==> src/rtl/demux_pkg.sv <==
// demux_pkg: shared defaults and channel constants for the buffered 1:2 demux.
package demux_pkg;
  localparam int DEMUX_WIDTH = 8;
  localparam int DEMUX_DEPTH = 2;
  localparam logic CH0 = 1'b0;
  localparam logic CH1 = 1'b1;
endpackage

==> src/rtl/fifo_fwft.sv <==
// fifo_fwft: first-word-fall-through FIFO. Ports: Clk, Reset_L (async, active-low),
// push/wdata/full on the write side, pop/rdata/empty on the read side.
module fifo_fwft #(
  parameter int WIDTH = 8,
  parameter int DEPTH = 2
) (
  input  logic             Clk,
  input  logic             Reset_L,
  input  logic             push,
  input  logic [WIDTH-1:0] wdata,
  output logic             full,
  input  logic             pop,
  output logic [WIDTH-1:0] rdata,
  output logic             empty
);
  localparam int AW = $clog2(DEPTH);
  logic [AW-1:0] wrPtr, rdPtr;
  logic [AW:0] count;
  logic [WIDTH-1:0] mem [DEPTH];
  logic doPush, doPop;
  assign full = count == (AW+1)'(DEPTH);
  assign empty = count == '0;
  // Full blocks writes even when a pop happens the same cycle; there is no bypass.
  assign doPush = push & !full;
  assign doPop = pop & !empty;
  assign rdata = mem[rdPtr];
  always_ff @(posedge Clk or negedge Reset_L)
    if (!Reset_L) begin
      wrPtr <= '0;
      rdPtr <= '0;
      count <= '0;
      for (int i = 0; i < DEPTH; i++) mem[i] <= '0;
    end else begin
      if (doPush) begin
        mem[wrPtr] <= wdata;
        wrPtr <= wrPtr + AW'(1);
      end
      if (doPop) rdPtr <= rdPtr + AW'(1);
      count <= count + (AW+1)'(doPush) - (AW+1)'(doPop);
    end
endmodule

==> src/rtl/demux12_buf.sv <==
// demux12_buf: buffered 1:2 demux. Ports: Clk, Reset_L (async, active-low), in_* producer
// stream with in_sel destination, out0_*/out1_* consumer streams, cnt0/cnt1 accept counters.
import demux_pkg::*;

module demux12_buf #(
  parameter int WIDTH = DEMUX_WIDTH,
  parameter int DEPTH = DEMUX_DEPTH
) (
  input  logic             Clk,
  input  logic             Reset_L,
  input  logic [WIDTH-1:0] in_data,
  input  logic             in_sel,
  input  logic             in_valid,
  output logic             in_ready,
  output logic [WIDTH-1:0] out0_data,
  output logic             out0_valid,
  input  logic             out0_ready,
  output logic [WIDTH-1:0] out1_data,
  output logic             out1_valid,
  input  logic             out1_ready,
  output logic [7:0]       cnt0,
  output logic [7:0]       cnt1
);
  logic full0, full1, empty0, empty1, push0, push1;
  assign in_ready = in_sel ? !full1 : !full0;
  assign push0 = in_valid & in_ready & (in_sel == CH0);
  assign push1 = in_valid & in_ready & (in_sel == CH1);
  assign out0_valid = !empty0;
  assign out1_valid = !empty1;
  fifo_fwft #(.WIDTH(WIDTH), .DEPTH(DEPTH)) fifo0 (
    .Clk(Clk), .Reset_L(Reset_L), .push(push0), .wdata(in_data), .full(full0),
    .pop(out0_ready), .rdata(out0_data), .empty(empty0)
  );
  fifo_fwft #(.WIDTH(WIDTH), .DEPTH(DEPTH)) fifo1 (
    .Clk(Clk), .Reset_L(Reset_L), .push(push1), .wdata(in_data), .full(full1),
    .pop(out1_ready), .rdata(out1_data), .empty(empty1)
  );
  always_ff @(posedge Clk or negedge Reset_L)
    if (!Reset_L) begin
      cnt0 <= '0;
      cnt1 <= '0;
    end else begin
      if (push0) cnt0 <= cnt0 + 8'd1;
      if (push1) cnt1 <= cnt1 + 8'd1;
    end
endmodule

==> config.mk <==
export PLATFORM = asap7
export DESIGN_NAME = demux12_buf
export DESIGN_NICKNAME = d
export VERILOG_FILES = /design/src/rtl/demux_pkg.sv /design/src/rtl/fifo_fwft.sv /design/src/rtl/demux12_buf.sv
export SDC_FILE = /design/constraint.sdc
export NUM_CORES = 1
export LEC_CHECK = 0
export BUFFER_PORTS_ARGS = -buffer_cell BUFx2_ASAP7_75t_R
export CAP_MARGIN = 20
export CORE_MARGIN = 1
export CORE_UTILIZATION = 44
export CORNER = BC
export CTS_BUF_LIST = BUFx8_ASAP7_75t_R
export DETAILED_ROUTE_END_ITERATION = 16
export PLACE_DENSITY = 0.75
export SYNTH_ARGS = -nofsm -noshare
export SYNTH_HDL_FRONTEND = slang
export SYNTH_SLANG_ARGS = --single-unit
==> constraint.sdc <==
# times in ps, capacitances in fF
create_clock -name Clk -period 480 [get_ports Clk]
set_input_delay 72 -clock Clk [delete_from_list [all_inputs] [get_ports Clk]]
set_output_delay 72 -clock Clk [all_outputs]
set_load 2 [all_outputs]
* Word level (Yosys, flattened, before mapping)
Cells that the tools add are included.
Storage, ports and cells: bits in registers 56, logic and storage cells 63, output and inout port bits 35, input bits 14
Operators by class: muxes and demuxes 13, add/subtract/negate cells 10, bitwise logic cells 12, magnitude comparators 6, reduce and logical (&&, ||, !) cells 8, equality and inequality tests 2
Operator list (number):
- 8-bit 2-to-1 mux | 8
- 16-bit bitwise mux | 2
- 8-bit by 1-bit adder with 8-bit output, second input constant | 2
- 8-bit demux with 1-bit select | 2
- 2-bit >= comparator, second input constant | 4
- 1-bit NOT with 2-bit output | 4
- 1-bit bitwise AND | 7
- 1-bit adder, second input constant | 4
- 2-bit by 1-bit adder with 2-bit output | 2
- 2-bit equality test, second input constant | 2
- 1-bit logical NOT | 4
- 2-bit logical NOT | 2
- 2-bit by 1-bit less-than comparator with 1-bit output, second input constant | 2
- 2-bit by 1-bit subtractor with 2-bit output | 2
- 1-bit logical AND | 2
- 1-bit 2-to-1 mux | 1
- 1-bit NOT | 1

* Longest topological paths before layout
Gate-level depths: netlist of run 1.
word-level depth 8, gate-level depth with buffers 8

* Hierarchy
Synthesis of run 1 repeated with hierarchy kept, for this count alone.
Second synthesis, totals: cell total of the unflattened synthesis 286, area, all modules 42.297 um^2
Modules (own cells, without submodules):
- fifo_fwft | area an instance 15.280 um^2, instances 2, seq. area each 7.582 um^2, cells each 105
- demux12_buf | area an instance 11.737 um^2, instances 1, seq. area each 6.065 um^2, cells each 76

* Least setup slack after synthesis of run 1
OpenSTA, ideal clock, no wires.
path kind input -> register, from input port in_sel, to register fifo1.mem[15] in the netlist's numbering, arrival time 195.4 ps, stages 8, slack 270.0 ps, cell sequence NAND2x2 -> AO21x1 -> BUFx6f -> OR2x2 -> BUFx2 -> BUFx3 -> NAND2x1 -> OA21x2
Between the ends: word-level cells in the longest chain between the ends 4
RTL lines:
- from (decl) | RTL line demux12_buf.sv:12 | input logic in_sel,
- 1-bit 2-to-1 mux | RTL line demux12_buf.sv:25 | assign in_ready = in_sel ? !full1 : !full0;
- 1-bit bitwise AND | RTL line demux12_buf.sv:27 | assign push1 = in_valid & in_ready & (in_sel == CH1);
- 1-bit bitwise AND (*) | RTL line demux12_buf.sv:27
- 1-bit bitwise AND (*) | RTL line fifo_fwft.sv:24 | assign doPush = push & !full;
- to (signal, indexed assignment) | RTL line fifo_fwft.sv:35 | mem[wrPtr] <= wdata;
- to (decl) | RTL line fifo_fwft.sv:19 | logic [WIDTH-1:0] mem [DEPTH];
Every way passes the cells marked *; elsewhere a longest branch is shown, timed or not. A chain may end at the register's enable or synchronous reset.

* Worst setup path after layout of run 1
from register fifo0.rdPtr, to output port out0_data[4]
Between the ends: word-level cells in the longest chain between the ends 4
RTL lines:
- from (decl) | RTL line fifo_fwft.sv:17 | logic [AW-1:0] wrPtr, rdPtr;
- from (signal assigned) | RTL line fifo_fwft.sv:38 | if (doPop) rdPtr <= rdPtr + AW'(1);
- 1-bit NOT with 2-bit output (implied by the code) | RTL line fifo_fwft.sv:26 | assign rdata = mem[rdPtr];
- 8-bit 2-to-1 mux (implied by the code) (3 in series) | RTL line fifo_fwft.sv:26
- to (decl) | RTL line demux12_buf.sv:15 | output logic [WIDTH-1:0] out0_data,
Every way passes these cells. The select of a mux whose other input is x is not followed.

==> metrics.yaml, run 1 <==
outcome: "finished clean"
vdd_ir_drop_max_uv: 4050
drc: 0
clock-sinks: 56
fmax_ghz: 3.90
ctsResizeCount: 0
p_seq_frac: 0.441
pwr-share-clk: 0.119
coreArea_um2: 90.8
multi_input_area_um2: 16.6
hold_class: "reg -> reg"
power_density_nw_per_um2: 18100
rows: 35
swShare: 0.350
cts_tree: "built"
worstPathCellList: "NAND2x1 > OA21x2 > BUFx2"
fin_worst_skew_ps: 2.14
finalWorstPathRequiredPeriod_ps: 256
dpl_worst_slack_ps: 244
worst_setup_path_end_kind: "output port"
drive_above_1_share: 0.348
crit_family: "flip-flops"
synth_warnings: 1
setup_viol: 0
internal-power_uw: 573
grt_pass1_vias: 2372
wl_m3_um: 311
cp.arrival_ps: 184
nFillCells: 493
syn_inst: 271
hold_violations: 0
fp.dieW_um: 11.7
antenna_cells: 0
fin_ws_ps: 224
vias: 2439
cp_num_buf_inv: 1
cts_root_buf: "BUFx8"
p_leak_nw: 23.3
antenna_left: 0
slew_violations: 0
nNetsFinal: 378
cts_hold_buffers: 0
start_util: 0.453
clockBufferDepth: 2
slowest_stage: "DFFASRHQNx1"
critPathKind: "reg -> out"
async_flop_share: 1.00
yosysMostFrequentCell: "DFFASRHQNx1"
tightest_slew_ps: 198
post-cts-setup-buffers: 0
ys_ff_latch: 56
dp_hpwl_um: 461
comb_power_share: 0.440
numCtsBuffers: 5
synth.area.top_cells: "DFFASRHQNx1, OA21x2, NAND2x1"
path_max_fanout: 17
worstSetupStartpointType: "flip-flop"
synth_common_cells: "DFFASRHQNx1, NAND2x1, OA21x2, INVx1"
routed_wl_um: 621
critPathMaxStageDelay_ps: 86
synth.top_cell.area_share: 0.516
drv_cap: 0
io_buffers: 48
synth_area_leader_cell: "DFFASRHQNx1"
io_pins: 49
cts.reportedPaths.clkPinSlew_ps: 15
wl_m4_um: 44
grt_pass1_wl_um: 1070
setup_tns_ps: 0
viasPerCell: 5.61
die_h_um: 11.7
firstDrtPassIters: 3
wl_per_cell_um: 1.43
period_share: 0.534
avgSynthCellArea_um2: 0.152
synth_area_um2: 41.1
die_area_um2: 136
ys_types: 27
synthFlopType: "DFFASRHQNx1"
drt_iter0_drc: 78
grt_max_degree: 57
h-tree-depth: 2
rsz0062_at_grt: "no"
power_switching_uw: 309
track_usage: 0.0595
grt-ovfl-total: 0
syn_to_final_growth_pct: 18.2
maxSlewHeadroom: 0.382
drt-m2-wl_um: 234
rrSetupSlack_ps: 271
ys_seq_area_frac: 0.516
crit_required_ps: 408
seqCellArea_um2: 21.2
gp_congestion: 0.525
clk_latency_ps: 38
## registers in the layout (all words and copies together) (netlist names)
| register | cells |
|---|---|
| fifo0.count | 2 |
| fifo0.wrPtr | 1 |
| fifo0.rdPtr | 1 |
| fifo1.count | 2 |
| cnt1 | 8 |
| fifo1.mem | 16 |
| fifo0.mem | 16 |
| fifo1.wrPtr | 1 |
| cnt0 | 8 |
| fifo1.rdPtr | 1 |
## worst min-delay path: cells and delay by family (launching register included)
kind,cells,cell delay [ps]
flops,1,38
buf+inv,1,9
xor+xnor,1,7
## cells by family after synthesis
family / count (synthesis) / synth area share
flip-flops: 56 / 0.516
AND/OR/NAND/NOR: 81 / 0.181
AO/OA/AOI/OAI: 60 / 0.152
buffers and inverters: 55 / 0.0783
other: 1 / 0.00106
XOR/XNOR: 18 / 0.0720
## final cells by class
cell class,instances,share of cell area
flip-flops and latches,56,0.437
multi-input cells,159,0.342
repair buffers,48,0.0720
tie cells,56,0.0504
well taps,70,0.0420
inverters,38,0.0348
clock buffers,5,0.0180
clock inverters,3,0.00360
## per-stage QoR
stage | utilization | hold slack (ps) | cells | power (mW) | cell area [um^2]
floorplan | - | 45.2 | 326 | 0.695 | 43.5
global placement | 0.523 | 41.8 | 427 | 0.780 | 47.5
detailed placement | 0.523 | 42.0 | 427 | 0.785 | 47.5
CTS | 0.535 | 42.2 | 435 | 0.889 | 48.6
global route | 0.535 | 43.9 | 435 | 0.918 | 48.6
finish | 0.535 | 41.8 | 435 | 0.882 | 48.6
## worst paths after layout
| path | startpoint | endpoint | depth (start not counted) |
|---|---|---|---|
| worst max-delay path | fifo0.rdPtr | out0_data[4] | 3 |
| worst min register to register | cnt1[7] | cnt1[7] | 2 |
| worst min-delay path | cnt1[7] | cnt1[7] | 2 |
| min in group asynchronous | Reset_L | cnt1[2] | 1 |
| worst max register to register | fifo0.count[1] | fifo0.mem[9] | 5 |
| max in group asynchronous | Reset_L | fifo1.mem[12] | 1 |
## power groups by stage
stage               Combinational [mW]  Clock (mW)  Sequential [mW]
floorplan                        0.333           0            0.362
global placement                 0.388           0            0.392
detailed placement               0.392           0            0.393
CTS                              0.393       0.107            0.390
global route                     0.409       0.112            0.397
finish                           0.388       0.105            0.388
## routing by layer
metal  share of wire  GRT usage  up-vias
M1                 -          -      964
M2              0.38      0.129     1345
M3              0.50      0.118       97
M4             0.071     0.0213       33
M5             0.048     0.0239        0
M6                 0          0        0
M7                 0          0        -
## cell usage in the layout (no fill, tap or decap), types with 3 or more instances in the layout
master,instances
OAI21x1,8
AND3x1,4
BUFx2,48
AND2x2,7
OA21x2,40
OR4x2,3
OR2x2,3
NOR2x1,12
XNOR2x2,12
XNOR2x1,5
AO21x1,10
BUFx8,5
TIEHIx1,56
INVx1,38
NAND2x1,42
DFFASRHQNx1,56
Note: power is estimated with default switching activity, not from simulation.
==> inputs of run 2 (changes only) <==
--- a/config.mk
+++ b/config.mk
@@ -5,6 +5,7 @@
 export SDC_FILE = /design/constraint.sdc
 export NUM_CORES = 1
 export LEC_CHECK = 0
+export ABC_AREA = 1
 export BUFFER_PORTS_ARGS = -buffer_cell BUFx2_ASAP7_75t_R
 export CAP_MARGIN = 20
 export CORE_MARGIN = 1
==> constraint.sdc (replaced) <==
# times in ps, capacitances in fF
create_clock -name Clk -period 260 [get_ports Clk]
set_input_delay 39 -clock Clk [delete_from_list [all_inputs] [get_ports Clk]]
set_output_delay 39 -clock Clk [all_outputs]
set_load 2 [all_outputs]
==> run 2 against run 1 <==
Against the previous run: sequential power is 85% higher; sequential share of layout area down 2.7 points; global-route usage is 0.49 points higher; flip-flop and latch count is the same; clock skew rose by 0.30 ps; power is 98% higher; critical path depth unchanged.
==> metrics.yaml, run 2 <==
outcome: "finished clean"
grt_pass1_wl_um: 1170  # +9.4%
hold_class: "in -> reg"
rrSetupSlack_ps: 62  # -208 ps
layout_common_cells: "DFFASRHQNx1, TIEHIx1, BUFx2"
synthFlopType: "DFFASRHQNx1"
dp_hpwl_um: 528  # +15%
fin_worst_skew_ps: 2.44  # +0.302 ps
synth.top_cell.area_share: 0.487  # -0.0287
internal-power_mw: 1.06  # +85%
ctsResizeCount: 0  # unchanged
io_pins: 49  # unchanged
firstDrtPassIters: 4  # +1
coreArea_um2: 96.1  # +5.7%
critPathKind: "reg -> out"
ys_ff_latch: 56  # unchanged
nFillCells: 536  # +8.7%
drive_above_1_share: 0.242  # -0.106
yosysMostFrequentCell: "DFFASRHQNx1"
rsz0062_at_grt: "no"
rows: 36  # +2.9%
fp.dieW_um: 11.9  # +2.4%
vdd_ir_drop_max_uv: 8290  # +100%
antenna_cells: 0  # unchanged
setup_tns_ps: 0  # unchanged
instances_no_fill: 465  # +6.9%
reg_top3: "fifo0.mem (16), fifo1.mem (16)"
finalWorstPathRequiredPeriod_ps: 222
ys_seq_area_frac: 0.487  # -0.0287
tightest_slew_ps: 190  # -7.48 ps
cts_tree: "built"
cts_root_buf: "BUFx8"
cts.reportedPaths.clkPinSlew_ps: 15  # about the same
fmax_ghz: 4.50
setup_viol: 0  # unchanged
grt_max_degree: 57  # unchanged
h-tree-depth: 2  # unchanged
drc: 0  # unchanged
drt_iter0_drc: 84  # +7.7%
synth_area_um2: 43.6  # +5.9%
period_share: 0.855
start_util: 0.453  # +0.000587
vias: 2648  # +8.6%
nNetsFinal: 406  # +7.4%
syn_to_final_growth_pct: 19.1
grt_pass1_vias: 2541  # +7.1%
cts_hold_buffers: 0  # unchanged
swShare: 0.395  # +0.0450
hold_violations: 0  # unchanged
p_leak_nw: 23.5  # +0.75%
async_flop_share: 1.00  # unchanged
ys_types: 23  # -15%
grt-ovfl-total: 0  # unchanged
power_density_nw_per_um2: 33700  # +86%
clock-sinks: 56  # unchanged
crit_required_ps: 221  # -187 ps
routed_wl_um: 696  # +12%
maxSlewHeadroom: 0.405  # +0.0234
gp_congestion: 0.500  # -4.8%
pwr-share-clk: 0.125  # +0.006
synth_area_leader_cell: "DFFASRHQNx1"
worstSetupStartpointType: "flip-flop"
clk_latency_ps: 38  # about the same
worst_setup_path_end_kind: "output port"
die_h_um: 11.9  # +2.4%
syn_inst: 290  # +7.0%
die_area_um2: 143  # +4.9%
slew_violations: 0  # unchanged
cp.arrival_ps: 183  # about the same
comb_power_share: 0.466  # +0.026
synth.area.top_cells: "DFFASRHQNx1, OAI21x1, NAND2x1"
synth_warnings: 1  # unchanged
drv_cap: 0  # unchanged
track_usage: 0.0643  # +0.00487
power_switching_uw: 691  # +120%
wl_per_cell_um: 1.50  # +4.8%
p_seq_frac: 0.409  # -0.032
avgSynthCellArea_um2: 0.150  # -1.1%
numCtsBuffers: 5  # unchanged
post-cts-setup-buffers: 0  # unchanged
path_max_fanout: 17  # unchanged
viasPerCell: 5.69  # +1.6%
antenna_left: 0  # unchanged
io_buffers: 48  # unchanged
synth_common_cells: "DFFASRHQNx1, INVx1, NAND2x1, OAI21x1, NOR2x1"
clockBufferDepth: 2  # unchanged
dp.cells: 457  # +7.0%
[run 2: cell count changes after synthesis, moves of 11 or more]
cell | previous run | this run
AOI21x1 | 1 | 12
XNOR2x2 | 12 | 1
NOR2x1 | 12 | 28
OAI21x1 | 8 | 36
AO21x1 | 10 | 21
XOR2x2 | 1 | 17
OA21x2 | 40 | 1
[run 2: worst paths after layout]
kind | startpoint | endpoint | cells after the start
worst max-delay path | fifo1.rdPtr | out1_data[0] | 3
worst min-delay path | in_data[0] | fifo0.mem[0] | 3
worst max register to register | fifo1.count[0] | fifo1.mem[11] | 6
worst min register to register | fifo0.mem[14] | fifo0.mem[14] | 1
max in group asynchronous | Reset_L | fifo1.rdPtr | 1
min in group asynchronous | Reset_L | fifo1.mem[13] | 1
[run 2: area by class of cell]
class	count	area (um^2)	share of cell area
well taps	72	2.10	0.0405
repair buffers	49	3.59	0.0692
inverters	43	1.92	0.0371
tie cells	56	2.45	0.0472
multi-input cells	181	19.3	0.373
clock inverters	2	0.175	0.00337
flip-flops and latches	56	21.2	0.409
clock buffers	6	1.05	0.0202
[run 2: logic make-up after synthesis]
group	synth area share
AO/OA/AOI/OAI	0.173
XOR/XNOR	0.0663
buffers and inverters	0.0676
flip-flops	0.487
other	0.00100
AND/OR/NAND/NOR	0.205
[run 2: power groups by stage]
stage / combinational (mW) / clock (mW) / sequential, mW
6_report: 0.815 / 0.219 / 0.716
5_1_grt: 0.863 / 0.230 / 0.729
4_1_cts: 0.826 / 0.224 / 0.718
3_5_place_dp: 0.824 / 0 / 0.726
3_3_place_gp: 0.815 / 0 / 0.723
2_1_floorplan: 0.676 / 0 / 0.683
[run 2: worst max-delay path, stage by stage, from the launching register on]
cell and delay, ps:
DFFASRHQNx1 88, NOR2x1 21, AO21x1 19, BUFx2 16
[run 2: stage by stage]
stage | setup slack (ps) | area [um^2] | total power, mW | utilization | hold slack, ps
final | 37.7 | 51.8 | 1.75 | 0.540 | 17.3
after global routing | 29.9 | 51.8 | 1.82 | 0.540 | 16.9
after CTS | 35.8 | 51.8 | 1.77 | 0.540 | 17.4
after detailed placement | 64.4 | 50.6 | 1.55 | 0.527 | 37.3
after global placement | 67.3 | 50.6 | 1.54 | 0.527 | 37.1
after floorplan | 91.8 | 46.0 | 1.36 | - | 22.1
[run 2: metal layers]
layer / share of wire / wire length (um) / global-route usage
M6: 0 / 0 / 0
M2: 0.38 / 263 / 0.149
M7: 0 / 0 / 0
M4: 0.12 / 81 / 0.0279
M3: 0.48 / 335 / 0.127
M5: 0.023 / 16 / 0.0125
==> inputs of run 3 (changes only) <==
--- a/config.mk
+++ b/config.mk
@@ -8,12 +8,14 @@
 export ABC_AREA = 1
 export BUFFER_PORTS_ARGS = -buffer_cell BUFx2_ASAP7_75t_R
 export CAP_MARGIN = 20
+export CORE_ASPECT_RATIO = 0.8
 export CORE_MARGIN = 1
-export CORE_UTILIZATION = 44
+export CORE_UTILIZATION = 50
 export CORNER = BC
 export CTS_BUF_LIST = BUFx8_ASAP7_75t_R
+export CTS_CLUSTER_DIAMETER = 8
 export DETAILED_ROUTE_END_ITERATION = 16
-export PLACE_DENSITY = 0.75
+export PLACE_DENSITY = 0.82
 export SYNTH_ARGS = -nofsm -noshare
 export SYNTH_HDL_FRONTEND = slang
 export SYNTH_SLANG_ARGS = --single-unit
==> run 3 against run 2 <==
Against the previous run: utilization is 7.3 points higher; non-clock buffer count is 1 higher; worst hold slack better by 0.81 ps; cell area is 0.76% lower; combinational power is 0.7% higher; via count is 0.83% higher; setup slack worse by 3.0 ps; clock power is 7% lower; count of clock-buffer cells in the layout is 1 lower; critical endpoint is now out1_data[2]; largest cell class unchanged; largest power group unchanged; highest routed layer unchanged.
==> metrics.yaml, run 3 (synthesis results as in run 2) <==
fp.dieW_um: 12.4  # +4.1%
grt_pass1_vias: 2726  # +7.3%
drive_above_1_share: 0.244  # +0.00192
io_buffers: 48  # unchanged
routed_wl_um: 700  # +0.57%
critPathKind: "reg -> out"
critPathMaxStageDelay_ps: 89  # about the same
grt_max_degree: 57  # unchanged
numCtsBuffers: 5  # unchanged
viasPerCell: 5.88  # +3.3%
seqCellArea_um2: 21.2  # unchanged
fin_ws_ps: 34.7  # -2.96 ps
gp_congestion: 0.520  # +4.1%
drc: 0  # unchanged
vias: 2670  # +0.83%
maxSlewHeadroom: 0.355  # -0.0503
worstPathCellList: "NOR2x1 > AO21x1 > BUFx2"
die_h_um: 10.3  # -13%
slew_violations: 0  # unchanged
antenna_left: 0  # unchanged
firstDrtPassIters: 2  # -2
drv_cap: 0  # unchanged
ctsResizeCount: 0  # unchanged
rows: 30  # -17%
power_density_nw_per_um2: 33800  # +0.25%
dpl_worst_slack_ps: 64.3  # -0.0431 ps
worstSetupStartpointType: "flip-flop"
period_share: 0.866  # +0.0114
hold_class: "in -> reg"
rsz0062_at_grt: "no"
h-tree-depth: 2  # unchanged
outcome: "finished clean"
tightest_slew_ps: 206  # +16.1 ps
layout_common_cells: "DFFASRHQNx1, TIEHIx1, BUFx2"
cts.reportedPaths.clkPinSlew_ps: 15  # about the same
fin_worst_skew_ps: 2.52  # +0.0846 ps
multi_input_area_um2: 19.3  # unchanged
wl_m4_um: 66  # -19%
coreArea_um2: 84.0  # -13%
clockBufferDepth: 2  # unchanged
clk_latency_ps: 38  # about the same
clock-sinks: 56  # unchanged
syn_to_final_growth_pct: 18.1
grt_pass1_wl_um: 1200  # +2.6%
setup_tns_ps: 0  # unchanged
cp.arrival_ps: 186  # +3 ps
wl_m3_um: 343  # +2.4%
post-cts-setup-buffers: 0  # unchanged
reg_top3: "fifo0.mem (16), fifo1.mem (16)"
path_max_fanout: 17  # unchanged
worst_setup_path_end_kind: "output port"
p_leak_nw: 23.4  # -0.21%
drt_iter0_drc: 62  # -26%
crit_required_ps: 221  # about the same
hold-worst-slack_ps: 18.1  # +0.811 ps
finalWorstPathRequiredPeriod_ps: 225  # +2.96 ps
cts_root_buf: "BUFx8"
die_area_um2: 129  # -9.9%
vdd_ir_drop_max_uv: 9860  # +19%
cts_tree: "built"
nFillCells: 450  # -16%
dp_hpwl_um: 540  # +2.3%
drt-m2-wl_um: 263  # unchanged
hold_violations: 0  # unchanged
setup_viol: 0  # unchanged
cts_hold_buffers: 0  # unchanged
grt-ovfl-total: 0  # unchanged
wl_per_cell_um: 1.54  # +3.0%
io_pins: 49  # unchanged
slowest_stage: "DFFASRHQNx1"
track_usage: 0.0709  # +0.00655
antenna_cells: 0  # unchanged
fmax_ghz: 4.44  # -1.3%
nNetsFinal: 407  # +0.25%
start_util: 0.519  # +0.0652
[run 3: changes by cell type in the layout (fill, tap and decap cells not counted), sizes merged]
cell,change
INV,+1
[run 3: worst paths after layout]
path / start / endpoint / slack [ps] / depth (start not counted)
worst max-delay path: fifo1.rdPtr / out1_data[2] / 35 / 3
worst min-delay path: in_data[4] / fifo0.mem[4] / 18 / 3
worst max register to register: fifo1.count[0] / cnt1[2] / 60 / 6
worst min register to register: fifo0.mem[11] / fifo0.mem[11] / 37 / 1
max in group asynchronous: Reset_L / fifo1.mem[2] / 179 / 1
min in group asynchronous: Reset_L / cnt1[5] / 29 / 1
[run 3: through the flow]
| step | std cells | utilization | power [mW] | instance area (um^2) |
|---|---|---|---|---|
| after global placement | 446 | 0.600 | 1.54 | 50.4 |
| after CTS | 454 | 0.613 | 1.75 | 51.5 |
| after floorplan | 345 | - | 1.36 | 46.0 |
| after global routing | 454 | 0.613 | 1.81 | 51.5 |
| final | 454 | 0.613 | 1.74 | 51.5 |
| after detailed placement | 446 | 0.600 | 1.55 | 50.4 |
[run 3: final cells by class]
cell class,count,area share
clock inverter,3,0.00425
tap,60,0.0340
multi-input combinational,181,0.376
timing repair buffer,50,0.0714
inverter,43,0.0374
tie,56,0.0476
sequential,56,0.413
clock buffer,5,0.0170
[run 3: per-layer routing]
layer,track usage,share of wire
M7,0,0
M6,0,0
M5,0.0224,0.037
M4,0.0255,0.094
M3,0.139,0.49
M2,0.162,0.38
[run 3: critical path, delay by kind of cell, from the launching register on]
kind            cells  cell delay [ps]
compound gates      1               19
buf+inv             1               16
flops               1               89
simple gates        1               21
[run 3: power breakdown]
group	total (mW)	internal, mW	switching, mW
Clock	0.203	0.0934	0.109
Sequential	0.716	0.550	0.166
Combinational	0.821	0.400	0.422
Total	1.74	1.04	0.698
